===== src/rtl/bus_pkg.sv =====
// Shared slot positions and RPi access states for the bus scheduler.
// Slot numbers are positions within the 16-slot frame.
package bus_pkg;

   localparam logic [3:0] CYC_VID_RAM  = 4'd0;
   localparam logic [3:0] CYC_VID_ROM  = 4'd2;
   localparam logic [3:0] CYC_PI_SLOT0 = 4'd5;
   localparam logic [3:0] CYC_CPU      = 4'd8;
   localparam logic [3:0] CYC_PI_SLOT1 = 4'd12;

   typedef enum logic [1:0] {
      IDLE   = 2'd0,
      ARMED  = 2'd1,
      ACCESS = 2'd2,
      DONE   = 2'd3
   } pi_state_t;

endpackage


===== src/rtl/bus_sched_checker.sv =====
// Bus ownership checker: at most one requester may own the bus in any cycle.
module bus_sched_checker (
   input logic i_clk,
   input logic i_rst_n,
   input logic i_video_sel,
   input logic i_pi_sel,
   input logic i_cpu_en
);

   a_single_owner: assert property (@(posedge i_clk) disable iff (!i_rst_n)
      $onehot0({i_video_sel, i_pi_sel, i_cpu_en}));

endmodule


===== src/rtl/bus_slot_counter.sv =====
// Frame slot counter with clk8/phi2 generation and per-frame flag sampling.
// The *_nxt outputs describe the slot that starts at the coming clock edge.
module bus_slot_counter (
   input  logic       i_clk,
   input  logic       i_rst_n,
   input  logic       i_video_en,
   input  logic       i_cpu_halted,
   output logic [3:0] o_cyc_nxt,
   output logic       o_video_frame_nxt,
   output logic       o_halted_frame_nxt,
   output logic       o_clk8,
   output logic       o_phi2
);

   logic [3:0] r_cyc;
   logic       r_video_flag;
   logic       r_halted_flag;
   logic       r_clk8;
   logic       r_phi2;
   logic [3:0] w_cyc_nxt;
   logic       w_video_nxt;
   logic       w_halted_nxt;

   // Next slot number and frame flags, which only change across the 15->0 wrap.
   always_comb begin
      w_cyc_nxt = r_cyc + 4'd1;
      if (r_cyc == 4'd15) begin
         w_video_nxt  = i_video_en;
         w_halted_nxt = i_cpu_halted;
      end else begin
         w_video_nxt  = r_video_flag;
         w_halted_nxt = r_halted_flag;
      end
   end

   // Counter, flags and derived clocks.
   always_ff @(posedge i_clk or negedge i_rst_n) begin
      if (!i_rst_n) begin
         r_cyc         <= 4'd0;
         r_video_flag  <= 1'b0;
         r_halted_flag <= 1'b0;
         r_clk8        <= 1'b0;
         r_phi2        <= 1'b0;
      end else begin
         r_cyc         <= w_cyc_nxt;
         r_video_flag  <= w_video_nxt;
         r_halted_flag <= w_halted_nxt;
         r_clk8        <= w_cyc_nxt[0];
         r_phi2        <= w_cyc_nxt[3];
      end
   end

   assign o_cyc_nxt          = w_cyc_nxt;
   assign o_video_frame_nxt  = w_video_nxt;
   assign o_halted_frame_nxt = w_halted_nxt;
   assign o_clk8             = r_clk8;
   assign o_phi2             = r_phi2;

endmodule


===== src/rtl/bus_scheduler.sv =====
// Time-division bus scheduler: video fetch, RPi access and 6502 phase per 1 MHz frame.
// Every output is decoded one slot ahead and registered.
module bus_scheduler
   import bus_pkg::*;
#(
   parameter bit VIDEO_EN_DEFAULT = 1'b1,
   parameter bit PI_TURBO         = 1'b1
) (
   input  logic clk_sys_i,
   input  logic reset_ni,
   input  logic video_en_i,
   input  logic cpu_halted_i,
   input  logic bus_rw_ni,
   input  logic pi_pending_i,
   input  logic pi_rw_ni,
   output logic clk8_o,
   output logic phi2_o,
   output logic cpu_enable_o,
   output logic cpu_read_o,
   output logic cpu_write_o,
   output logic video_select_o,
   output logic video_ram_strobe_o,
   output logic video_rom_strobe_o,
   output logic pi_select_o,
   output logic pi_read_o,
   output logic pi_write_o,
   output logic pi_done_o
);

   logic [3:0] w_cyc_nxt;
   logic       w_video_frame;
   logic       w_halted_frame;

   logic       w_video_on;
   logic       w_cpu_on;
   logic       w_video_sel_nxt;
   logic       w_video_ram_nxt;
   logic       w_video_rom_nxt;
   logic       w_cpu_en_nxt;
   logic       w_cpu_rd_nxt;
   logic       w_cpu_wr_nxt;

   pi_state_t  r_pi_state;
   pi_state_t  w_pi_state_nxt;
   logic [1:0] r_pi_phase;
   logic [1:0] w_pi_phase_nxt;
   logic       r_pi_rw;
   logic       w_pi_rw_nxt;
   logic       w_slot_go;
   logic       w_pi_start;
   logic       w_pi_sel_nxt;
   logic       w_pi_rd_nxt;
   logic       w_pi_wr_nxt;
   logic       w_pi_done_nxt;

   logic       r_cpu_en;
   logic       r_cpu_rd;
   logic       r_cpu_wr;
   logic       r_video_sel;
   logic       r_video_ram;
   logic       r_video_rom;
   logic       r_pi_sel;
   logic       r_pi_rd;
   logic       r_pi_wr;
   logic       r_pi_done;

   bus_slot_counter u_slot_counter (
      .i_clk              (clk_sys_i),
      .i_rst_n            (reset_ni),
      .i_video_en         (video_en_i),
      .i_cpu_halted       (cpu_halted_i),
      .o_cyc_nxt          (w_cyc_nxt),
      .o_video_frame_nxt  (w_video_frame),
      .o_halted_frame_nxt (w_halted_frame),
      .o_clk8             (clk8_o),
      .o_phi2             (phi2_o)
   );

   // Video and CPU slot decode for the coming slot.
   always_comb begin
      w_video_on      = VIDEO_EN_DEFAULT && w_video_frame;
      w_cpu_on        = !w_halted_frame;
      w_video_sel_nxt = w_video_on && (w_cyc_nxt < CYC_PI_SLOT0);
      w_video_ram_nxt = w_video_on && (w_cyc_nxt == CYC_VID_RAM + 4'd1);
      w_video_rom_nxt = w_video_on && (w_cyc_nxt == CYC_VID_ROM + 4'd1);
      w_cpu_en_nxt    = w_cpu_on && (w_cyc_nxt >= CYC_CPU);
      w_cpu_rd_nxt    = w_cpu_on && (w_cyc_nxt >= CYC_CPU + 4'd1) && bus_rw_ni;
      // Write strobe drops one slot early so data is held past the strobe.
      w_cpu_wr_nxt    = w_cpu_on && (w_cyc_nxt >= CYC_CPU + 4'd2) &&
                        (w_cyc_nxt <= 4'd14) && !bus_rw_ni;
   end

   // RPi FSM state register.
   always_ff @(posedge clk_sys_i or negedge reset_ni) begin
      if (!reset_ni) begin
         r_pi_state <= IDLE;
         r_pi_phase <= 2'd0;
         r_pi_rw    <= 1'b1;
      end else begin
         r_pi_state <= w_pi_state_nxt;
         r_pi_phase <= w_pi_phase_nxt;
         r_pi_rw    <= w_pi_rw_nxt;
      end
   end

   // RPi FSM next state; a request seen at the edge before a slot wins it.
   always_comb begin
      w_slot_go      = (w_cyc_nxt == CYC_PI_SLOT0) ||
                       (PI_TURBO && w_halted_frame && (w_cyc_nxt == CYC_PI_SLOT1));
      w_pi_start     = pi_pending_i && w_slot_go;
      w_pi_state_nxt = r_pi_state;
      w_pi_phase_nxt = r_pi_phase;
      w_pi_rw_nxt    = r_pi_rw;
      case (r_pi_state)
         IDLE, ARMED: begin
            if (w_pi_start) begin
               w_pi_state_nxt = ACCESS;
               w_pi_phase_nxt = 2'd0;
               w_pi_rw_nxt    = pi_rw_ni;
            end else if (pi_pending_i) begin
               w_pi_state_nxt = ARMED;
            end else begin
               w_pi_state_nxt = IDLE;
            end
         end
         ACCESS: begin
            if (r_pi_phase == 2'd2) begin
               w_pi_state_nxt = DONE;
               w_pi_phase_nxt = 2'd0;
            end else begin
               w_pi_phase_nxt = r_pi_phase + 2'd1;
            end
         end
         DONE: begin
            if (!pi_pending_i) begin
               w_pi_state_nxt = IDLE;
            end else begin
               w_pi_state_nxt = DONE;
            end
         end
         default: begin
            w_pi_state_nxt = IDLE;
            w_pi_phase_nxt = 2'd0;
         end
      endcase
   end

   // RPi FSM outputs: select for setup/strobe/hold, done once the hold slot ends.
   always_comb begin
      w_pi_sel_nxt  = (w_pi_state_nxt == ACCESS);
      w_pi_rd_nxt   = w_pi_sel_nxt && (w_pi_phase_nxt == 2'd1) && w_pi_rw_nxt;
      w_pi_wr_nxt   = w_pi_sel_nxt && (w_pi_phase_nxt == 2'd1) && !w_pi_rw_nxt;
      w_pi_done_nxt = (r_pi_state == ACCESS) && (w_pi_state_nxt == DONE);
   end

   // Output registers.
   always_ff @(posedge clk_sys_i or negedge reset_ni) begin
      if (!reset_ni) begin
         r_cpu_en    <= 1'b0;
         r_cpu_rd    <= 1'b0;
         r_cpu_wr    <= 1'b0;
         r_video_sel <= 1'b0;
         r_video_ram <= 1'b0;
         r_video_rom <= 1'b0;
         r_pi_sel    <= 1'b0;
         r_pi_rd     <= 1'b0;
         r_pi_wr     <= 1'b0;
         r_pi_done   <= 1'b0;
      end else begin
         r_cpu_en    <= w_cpu_en_nxt;
         r_cpu_rd    <= w_cpu_rd_nxt;
         r_cpu_wr    <= w_cpu_wr_nxt;
         r_video_sel <= w_video_sel_nxt;
         r_video_ram <= w_video_ram_nxt;
         r_video_rom <= w_video_rom_nxt;
         r_pi_sel    <= w_pi_sel_nxt;
         r_pi_rd     <= w_pi_rd_nxt;
         r_pi_wr     <= w_pi_wr_nxt;
         r_pi_done   <= w_pi_done_nxt;
      end
   end

   assign cpu_enable_o       = r_cpu_en;
   assign cpu_read_o         = r_cpu_rd;
   assign cpu_write_o        = r_cpu_wr;
   assign video_select_o     = r_video_sel;
   assign video_ram_strobe_o = r_video_ram;
   assign video_rom_strobe_o = r_video_rom;
   assign pi_select_o        = r_pi_sel;
   assign pi_read_o          = r_pi_rd;
   assign pi_write_o         = r_pi_wr;
   assign pi_done_o          = r_pi_done;

   bus_sched_checker u_checker (
      .i_clk       (clk_sys_i),
      .i_rst_n     (reset_ni),
      .i_video_sel (r_video_sel),
      .i_pi_sel    (r_pi_sel),
      .i_cpu_en    (r_cpu_en)
   );

endmodule


===== config.mk =====
export PLATFORM = asap7
export DESIGN_NAME = bus_scheduler
export DESIGN_NICKNAME = d
export VERILOG_FILES = /design/src/rtl/bus_pkg.sv /design/src/rtl/bus_sched_checker.sv /design/src/rtl/bus_slot_counter.sv /design/src/rtl/bus_scheduler.sv
export SDC_FILE = /design/constraint.sdc
export NUM_CORES = 1
export LEC_CHECK = 0
export BUFFER_PORTS_ARGS = -buffer_cell BUFx2_ASAP7_75t_R
export CORE_MARGIN = 1
export CORE_UTILIZATION = 55
export CORNER = BC
export CTS_CLUSTER_DIAMETER = 30
export DETAILED_ROUTE_END_ITERATION = 8
export GPL_ROUTABILITY_DRIVEN = 0
export PLACE_DENSITY = 0.8
export SLEW_MARGIN = 20
export SYNTH_ARGS = -nofsm -noshare
export SYNTH_HDL_FRONTEND = slang
export SYNTH_HIERARCHICAL = 1
export SYNTH_MINIMUM_KEEP_SIZE = 0
export SYNTH_SLANG_ARGS = --single-unit

===== constraint.sdc =====
# times in ps, capacitances in fF
create_clock -name clk_sys_i -period 280 [get_ports clk_sys_i]
set_clock_uncertainty 20 [all_clocks]
set_input_delay 42 -clock clk_sys_i [delete_from_list [all_inputs] [get_ports clk_sys_i]]
set_output_delay 42 -clock clk_sys_i [all_outputs]
set_load 5 [all_outputs]

==> results.toml, run 1 <==
[cts]
clk_path_buf_depth = 2
cts_sinks = 21
clk_latency_ps = 33
post-cts-setup-buffers = 0
cts_tree = "done"
clkTransAtPathRegs_ps = 24
htreeDepth = 1
cts-root-buf = "BUFx2"
numCtsBuffers = 3

[logic_synthesis]
synth_area_sq_um = 14.2
synth_area_leaders = "DFFASRHQNx1, INVx1, OA21x2"
synth_cells = 94
ys_warn_count = 33
synth_top_cell_by_area = "DFFASRHQNx1"
synth_seq_cells = 21
synth_top_area_share_pct = 55.9
ys_types = 27
synth_area_per_cell_sq_um = 0.151
yosysMostFrequentCell = "DFFASRHQNx1"
async_reset_ff_share_pct = 100
yosys-top-cells-count = "DFFASRHQNx1, INVx1, NOR2x1, OA21x2, AND3x1"
synth_flop_cell = "DFFASRHQNx1"
synth_seq_area_share_pct = 55.9

[detailed_routing]
vias = 891
wl_per_cell_um = 1.16
routed_wl_um = 201
wl_m3_um = 99
first_pass_iters = 2
wl_m2_um = 74
via_per_inst = 5.15
drc = 0
wl_m4_um = 18
final_antenna_net_count = 0
drt-initial-drc-count = 28

[pwr]
power.leakage_nw = 8.12
power.density_nw_per_um2 = 9030
ir_drop_mv = 4.00

[finish]
area_growth_pct = 25.1
n_fill_cell = 119
drive_gt1_share_pct = 38.0
num-nets-final = 145
num_antenna_cells = 0

[sta]
period_needed_ps = 227
max_freq_mhz = 4400
tightest_slew_ps = 66.8
slew_viol_final = 0
hold_violations = 0
rsz0062_at_grt = "false"
finalCritPeriodShare_pct = 81.2
setup_violations = 0
max_slew_margin_pct = 79.1
hold_ws_ps = 3.60
finalSetupTns_ps = 0

[worst_hold_path]
min-delay-path-class = "input pin to flop"

[worst_setup_path]
worstSetupEndpointType = "flop"
cp-start-kind = "flop"
worstPathCellList = "OR4x2, NAND2x1, OA21x2, AND3x4, OA211x2, OA22x2"
crit_fanout = 5
path_delay_family = "simple AND/OR/NAND/NOR gates"
slowest_delay_ps = 57
cp_slowest_cell = "DFFASRHQNx1"
path_class = "flop to flop"
arrival_ps = 229
worstPathRequired_ps = 282
crit_buf_inv = 0

[outcome]
status = "complete, no violations"

[global_route]
gr-total-overflow = 0
grt_pass1_vias = 839
grt_max_degree = 22
grt_use_total_pct = 5.50
grt_pass1_wl_um = 348

[job]
cap_violations = 0

[die]
die_h_um = 7.09
core_sq_um = 24.4
ios = 19
initial_core_util_pct = 58.3
die_area_sq_um = 50.2
die_w_um = 7.09
rows = 18

[placement]
hpwlAfterDp_um = 156
numPortBuffers = 18
final timing paths:
kind                                                   start                       to  slack, ps  cells after the start
max                        u_slot_counter/r_cyc[0]$_DFF_PN0_  r_pi_state[1]$_DFF_PN0_         53                      6
min                                                bus_rw_ni    cpu_write_o$_DFF_PN0_          4                      3
max reg2reg                u_slot_counter/r_cyc[0]$_DFF_PN0_  r_pi_state[1]$_DFF_PN0_         53                      6
min reg2reg                                r_pi_rw$_DFF_PN1_        r_pi_rw$_DFF_PN1_         23                      1
max in group asynchronous                           reset_ni        r_pi_rw$_DFF_PN1_        201                      2
min in group asynchronous                           reset_ni  r_pi_state[0]$_DFF_PN0_          4                      2
kinds of logic after synthesis:
| family | share of synthesized area, % |
|---|---|
| AO/OA/AOI/OAI | 14.0 |
| XOR/XNOR | 2.25 |
| buffers and inverters | 8.50 |
| flip-flops | 55.9 |
| other | 0.615 |
| AND/OR/NAND/NOR | 18.6 |
layout make-up:
cell class,count,area [sq um],area share [%]
Inverter,23,1.06,5.98
Multi-Input combinational cell,47,4.97,27.9
Tie cell,21,0.919,5.16
Clock buffer,4,0.292,1.64
Timing Repair Buffer,21,1.55,8.68
Sequential cell,21,7.96,44.7
Tap cell,36,1.05,5.90
cell usage in the layout, fill, tap and decap left out:
master,n
AND2x2,4
AND2x4,1
AND3x1,5
AND3x2,1
AND3x4,1
AND4x2,1
AO21x1,1
AO21x2,1
AOI21x1,3
BUFx2,24
BUFx3,1
DFFASRHQNx1,21
INVx1,19
INVx2,4
NAND2x1,3
NOR2x1,6
OA211x2,3
OA21x2,6
OA22x2,1
OAI21x1,3
OR2x2,1
OR3x1,1
OR4x1,1
OR4x2,1
OR5x1,1
TIEHIx1,21
XNOR2x2,1
XOR2x2,1
power by group:
| part | leakage, nW | internal, W | switching (W) | total (W) |
|---|---|---|---|---|
| logic | 5.67 | 0.00000952 | 0.0000125 | 0.0000220 |
| clock network | 0.174 | 0.0000191 | 0.0000322 | 0.0000513 |
| registers | 2.28 | 0.0000812 | 0.00000620 | 0.0000873 |
| total | 8.12 | 0.000110 | 0.0000509 | 0.000161 |
metrics by stage:
step	util, %	cell area (sq um)	instances	worst slack (ps)	total power (W)
after CTS	72.6	17.7	172	53.8	0.000161
after global routing	72.9	17.8	173	49.0	0.000166
after floorplan	-	15.1	113	44.9	0.000104
final	72.9	17.8	173	52.6	0.000161
after detailed placement	71.1	17.4	167	58.1	0.000111
after global placement	71.1	17.4	167	60.6	0.000111
sequential cells by signal, indices dropped and copies added, names as in the netlist:
register / cells
pi_write_o: 1
u_slot_counter/r_cyc: 4
r_pi_phase: 2
u_slot_counter/r_halted_flag: 1
u_slot_counter/r_video_flag: 1
pi_select_o: 1
pi_done_o: 1
video_rom_strobe_o: 1
video_select_o: 1
pi_read_o: 1
r_pi_rw: 1
video_ram_strobe_o: 1
r_pi_state: 2
cpu_read_o: 1
cpu_write_o: 1
cpu_enable_o: 1
worst reg2reg max path, stage by stage (launching register included):
cell         delay, ps
DFFASRHQNx1         57
OR4x2               42
NAND2x1             10
OA21x2              22
AND3x4              25
OA211x2             23
OA22x2              17
repair_timing:
item	CTS	global route
gates resized for setup	0	0
hold buffers	1	1
endpoints found under the hold margin	20	1
routing by layer:
metal  share of wire [%]  track usage, %  vias up
M4                   9.0            2.34       12
M3                    49            10.8       48
M5                   4.0            2.56        0
M7                     0               0        -
M2                    37            11.5      472
M1                     -               -      359
M6                     0               0        0
No activity file was read; power rests on OpenSTA's default activity.
==> run 2, diff against run 1 <==
Settings changed: CORE_UTILIZATION 55 to 49, PLACE_DENSITY 0.8 to 0.75.
Clock period 280 ps to 190 ps, I/O delays scaled along.
==> results.toml, run 2 (synthesis results as in run 1) <==
[detailed_routing]
first_pass_iters = 2
final_antenna_net_count = 0
drt-initial-drc-count = 14
vias = 1035
routed_wl_um = 247
drc = 0
wl_per_cell_um = 1.22
via_per_inst = 5.12

[cts]
clk_path_buf_depth = 2
cts_tree = "done"
htreeDepth = 1
cts_sinks = 21
clk_latency_ps = 34
cts-root-buf = "BUFx2"
clkTransAtPathRegs_ps = 23
numCtsBuffers = 3

[finish]
area_growth_pct = 44.6
largest_register_ffs = 4
layout_commonest_cell = "BUFx2"
post-route-cell-area_sq_um = 20.6
reg.largest.list = "u_slot_counter/r_cyc: 4 flops, r_pi_phase: 2 flops, r_pi_state: 2 flops"
drive_gt1_share_pct = 49.4
top_register = "u_slot_counter/r_cyc"
num_antenna_cells = 0
stdcell_count = 202
layout_common_cells = "BUFx2, DFFASRHQNx1, TIEHIx1"
num-nets-final = 172

[outcome]
violations = "negative setup slack"
status = "complete, but fails checks"

[pwr]
power.density_nw_per_um2 = 11800
power_frac_comb_pct = 15.5
power.leakage_nw = 11.6
p_clk_share_pct = 31.5
p_int_w = 0.000165
seqPwrFrac_pct = 53.0
ir_drop_mv = 6.51
swShare_pct = 31.9
power.net_switching_w = 0.0000773

[die]
initial_core_util_pct = 51.9
die_w_um = 7.39
ios = 19
die_h_um = 7.39
core_sq_um = 27.4
die_area_sq_um = 54.6
rows = 19

[global_route]
grt_use_total_pct = 6.36
busiest_layer = "M3"
use_m2_pct = 12.9
gr-total-overflow = 0
use_m3_pct = 13.7
m4_usage_pct = 2.55
grt_pass1_vias = 992
grt_max_degree = 21
grt_pass1_wl_um = 426

[worst_setup_path]
worstSetupEndpointType = "flop"
timing.critical_path.to = "r_pi_state[1]$_DFF_PN0_"
worstPathRequired_ps = 193
ff2ff_path_depth = 6
reg2reg_from = "u_slot_counter/r_cyc[1]$_DFF_PN0_"
path_class = "flop to flop"
regToRegEndpoint = "r_pi_state[1]$_DFF_PN0_"
timing.critical_path.from = "u_slot_counter/r_cyc[1]$_DFF_PN0_"
cp-start-kind = "flop"
crit_fanout = 5
reg2reg_setup_slack_ps = -18
arrival_ps = 211

[job]
cap_violations = 0

[sta]
tightest_slew_ps = 64.3
max_freq_mhz = 4800
period_needed_ps = 208
finalCritPeriodShare_pct = 110
layout_setup_ws_ps = -18.5
hold_violations = 0
slew_viol_final = 0
rsz0062_at_grt = "true"
max_slew_margin_pct = 79.9
setup_violations = 8
hold_ws_ps = 1.68

[placement]
dp_cells = 180
pre_cts_slack_ps = -13.2
dpl_cell_area_sq_um = 18.4
numPortBuffers = 18
hpwlAfterDp_um = 173

[worst_hold_path]
min-delay-path-class = "input pin to flop"
[run 2: cell types whose count changed in the layout (fill, tap and decap cells not counted), sizes merged]
cell,previous run,this run
BUF,25,52
[run 2: power by group through the flow]
| stage | Combinational (W) | Clock, W | Sequential [W] |
|---|---|---|---|
| floorplan | 0.0000233 | 0 | 0.000131 |
| global placement | 0.0000321 | 0 | 0.000132 |
| detailed placement | 0.0000327 | 0 | 0.000132 |
| CTS | 0.0000371 | 0.0000780 | 0.000129 |
| global route | 0.0000398 | 0.0000816 | 0.000129 |
| finish | 0.0000376 | 0.0000765 | 0.000129 |
[run 2: cell type report]
cell class,count,area (sq um)
fill,122,6.85
sequential,21,7.96
tap,38,1.11
timing repair buffer,48,4.05
tie,21,0.919
clock buffer,4,0.292
inverter,23,1.09
multi-input combinational,47,5.15
[run 2: stage by stage]
| step | TNS, ps | utilization [%] | total power (W) |
|---|---|---|---|
| 3_3_place_gp | -40.5 | 67.3 | 0.000164 |
| 3_5_place_dp | -60.1 | 67.3 | 0.000165 |
| 2_1_floorplan | -255 | - | 0.000154 |
| 5_1_grt | -115 | 75.0 | 0.000250 |
| 6_report | -78.0 | 75.0 | 0.000243 |
| 4_1_cts | -86.5 | 74.5 | 0.000244 |
[run 2: worst min-delay path by stage]
stage / startpoint / slack, ps / to / depth (start not counted)
after floorplan: reset_ni / -17 / r_pi_rw$_DFF_PN1_ / 0
after global placement: reset_ni / 19 / r_pi_state[0]$_DFF_PN0_ / 1
after detailed placement: reset_ni / 19 / r_pi_state[0]$_DFF_PN0_ / 1
after CTS: video_en_i / 0.3 / u_slot_counter/r_video_flag$_DFF_PN0_ / 3
after global routing: cpu_halted_i / 0.3 / u_slot_counter/r_halted_flag$_DFF_PN0_ / 3
final: video_en_i / 2 / u_slot_counter/r_video_flag$_DFF_PN0_ / 3
[run 2: metal layers]
layer	share of wire, %	vias up	wire length (um)
M5	3.2	2	8
M3	52	69	129
M6	0	0	0
M2	31	539	77
M7	0	-	0
M1	-	413	-
M4	13	12	31
[run 2: what timing repair did]
item,4_1_cts,5_1_grt
hold buffers,9,0
setup endpoints to repair,9,12
pin swaps,9,10
setup buffers,8,3
gates resized for setup,8,3
endpoints found under the hold margin,27,0
[run 2: worst max-delay path, cell delays in order, from the launching register on]
cell         delay (ps)
DFFASRHQNx1          49
OR4x2                38
NAND2x1              10
OA21x2               19
AND3x4               22
OA211x2              22
OA22x2               17
==> run 3, diff against run 2 <==
Settings changed: CTS_CLUSTER_SIZE set to 10, MAX_ROUTING_LAYER set to M5.
==> results.toml, run 3 (synthesis results as in run 1) <==
[outcome]
status = "complete, but fails checks"
violations = "negative setup slack"

[global_route]
grt_max_degree = 21
grt_use_total_pct = 7.97
grt_pass1_vias = 987
gr-total-overflow = 0
grt_pass1_wl_um = 408

[sta]
tightest_slew_ps = 62.2
finalCritPeriodShare_pct = 112
slew_viol_final = 0
setup_violations = 11
period_needed_ps = 212
max_slew_margin_pct = 80.6
hold_violations = 0
layout_setup_ws_ps = -22.4
rsz0062_at_grt = "true"
max_freq_mhz = 4710

[detailed_routing]
routed_wl_um = 258
wl_m4_um = 26
vias = 1012
first_pass_iters = 3
wl_per_cell_um = 1.26
drc = 0
wl_m2_um = 82
drt-initial-drc-count = 9
wl_m3_um = 138
via_per_inst = 4.96
final_antenna_net_count = 0

[worst_setup_path]
regToRegEndpoint = "r_pi_state[1]$_DFF_PN0_"
worstPathRequired_ps = 192
arrival_ps = 215
ff2ff_path_depth = 6
timing.critical_path.from = "u_slot_counter/r_cyc[0]$_DFF_PN0_"
path_class = "flop to flop"
reg2reg_setup_slack_ps = -22
worstSetupEndpointType = "flop"
timing.critical_path.to = "r_pi_state[1]$_DFF_PN0_"
reg2reg_from = "u_slot_counter/r_cyc[0]$_DFF_PN0_"
cp-start-kind = "flop"
crit_fanout = 5

[die]
die_w_um = 7.39
die_h_um = 7.39
initial_core_util_pct = 51.9
core_sq_um = 27.4
ios = 19
die_area_sq_um = 54.6
rows = 19

[finish]
area_growth_pct = 45.6
stdcell_count = 204
layout_commonest_cell = "BUFx2"
regArea_sq_um = 7.96
num-nets-final = 174
reg.largest.list = "u_slot_counter/r_cyc: 4 flops, r_pi_phase: 2 flops, r_pi_state: 2 flops"
drive_gt1_share_pct = 50.0
num_antenna_cells = 0
n_fill_cell = 128
top_register = "u_slot_counter/r_cyc"
multiInputGateArea_sq_um = 5.15
largest_register_ffs = 4
layout_common_cells = "BUFx2, DFFASRHQNx1, TIEHIx1"
post-route-util_pct = 75.5

[job]
cap_violations = 0

[cts]
cts_tree = "done"
clkTransAtPathRegs_ps = 27
clk_latency_ps = 35
clk_path_buf_depth = 2
htreeDepth = 1
cts-root-buf = "BUFx2"
numCtsBuffers = 3
cts_sinks = 21

[pwr]
ir_drop_mv = 5.77
power.leakage_nw = 11.7
power.density_nw_per_um2 = 11900

[placement]
dp_cells = 181
hpwlAfterDp_um = 176
numPortBuffers = 18

[worst_hold_path]
min-delay-path-class = "input pin to flop"
run 3: changes by cell type in the layout (fill, tap and decap cells not counted):
cell / change
BUFx2: +2
BUFx4f: +2
BUFx3: -1
BUFx6f: -1
run 3: per-stage QoR:
step | cell area [sq um] | total power [W] | setup WS, ps | setup TNS [ps] | hold WS [ps]
after global placement | 18.5 | 0.000164 | -14.1 | -60.7 | 19.1
after floorplan | 15.1 | 0.000154 | -42.9 | -255 | -17.3
final | 20.7 | 0.000246 | -22.4 | -145 | 0.273
after detailed placement | 18.5 | 0.000165 | -17.8 | -91.1 | 19.1
after global routing | 20.7 | 0.000252 | -26.5 | -190 | 0.405
after CTS | 20.3 | 0.000244 | -21.8 | -121 | 0.124
run 3: layout make-up:
type | instances | area share (%)
flip-flops and latches | 21 | 38.4
tie cells | 21 | 4.43
inverters | 23 | 5.28
clock buffers | 4 | 1.41
well taps | 38 | 5.35
multi-input cells | 47 | 24.8
repair buffers | 50 | 20.3
run 3: how the worst min path moves through the flow:
stage,slack (ps),depth (start not counted),start,end
CTS,0.1,3,video_en_i,u_slot_counter/r_video_flag$_DFF_PN0_
floorplan,-17,0,reset_ni,r_pi_rw$_DFF_PN1_
detailed placement,19,1,reset_ni,r_pi_state[0]$_DFF_PN0_
global placement,19,1,reset_ni,r_pi_state[0]$_DFF_PN0_
finish,0.3,4,bus_rw_ni,cpu_write_o$_DFF_PN0_
global route,0.4,4,bus_rw_ni,cpu_write_o$_DFF_PN0_
run 3: worst max-delay path, stage by stage (launching register included):
cell         delay, ps
DFFASRHQNx1         53
OR4x2               39
NAND2x1             10
OA21x2              19
AND3x4              21
OA211x2             21
OA22x2              17
run 3: layer usage:
metal	up-vias	part of all wire [%]	track usage [%]
M1	417	-	-
M2	535	32	11.5
M3	49	53	13.6
M4	11	10	2.08
M5	0	4.3	2.61
M6	0	0	-
M7	-	0	-
run 3: power breakdown:
part           switching (W)  internal, W
combinational      0.0000205    0.0000182
clock              0.0000505    0.0000282
sequential        0.00000927     0.000120
total              0.0000803     0.000166
run 3: timing repair:
item / CTS / global route
resized for setup: 6 / 6
setup buffers: 6 / 3
pin swaps: 10 / 11
hold buffers: 9 / 2
endpoints found under the setup margin: 9 / 12
hold endpoints to repair: 27 / 2
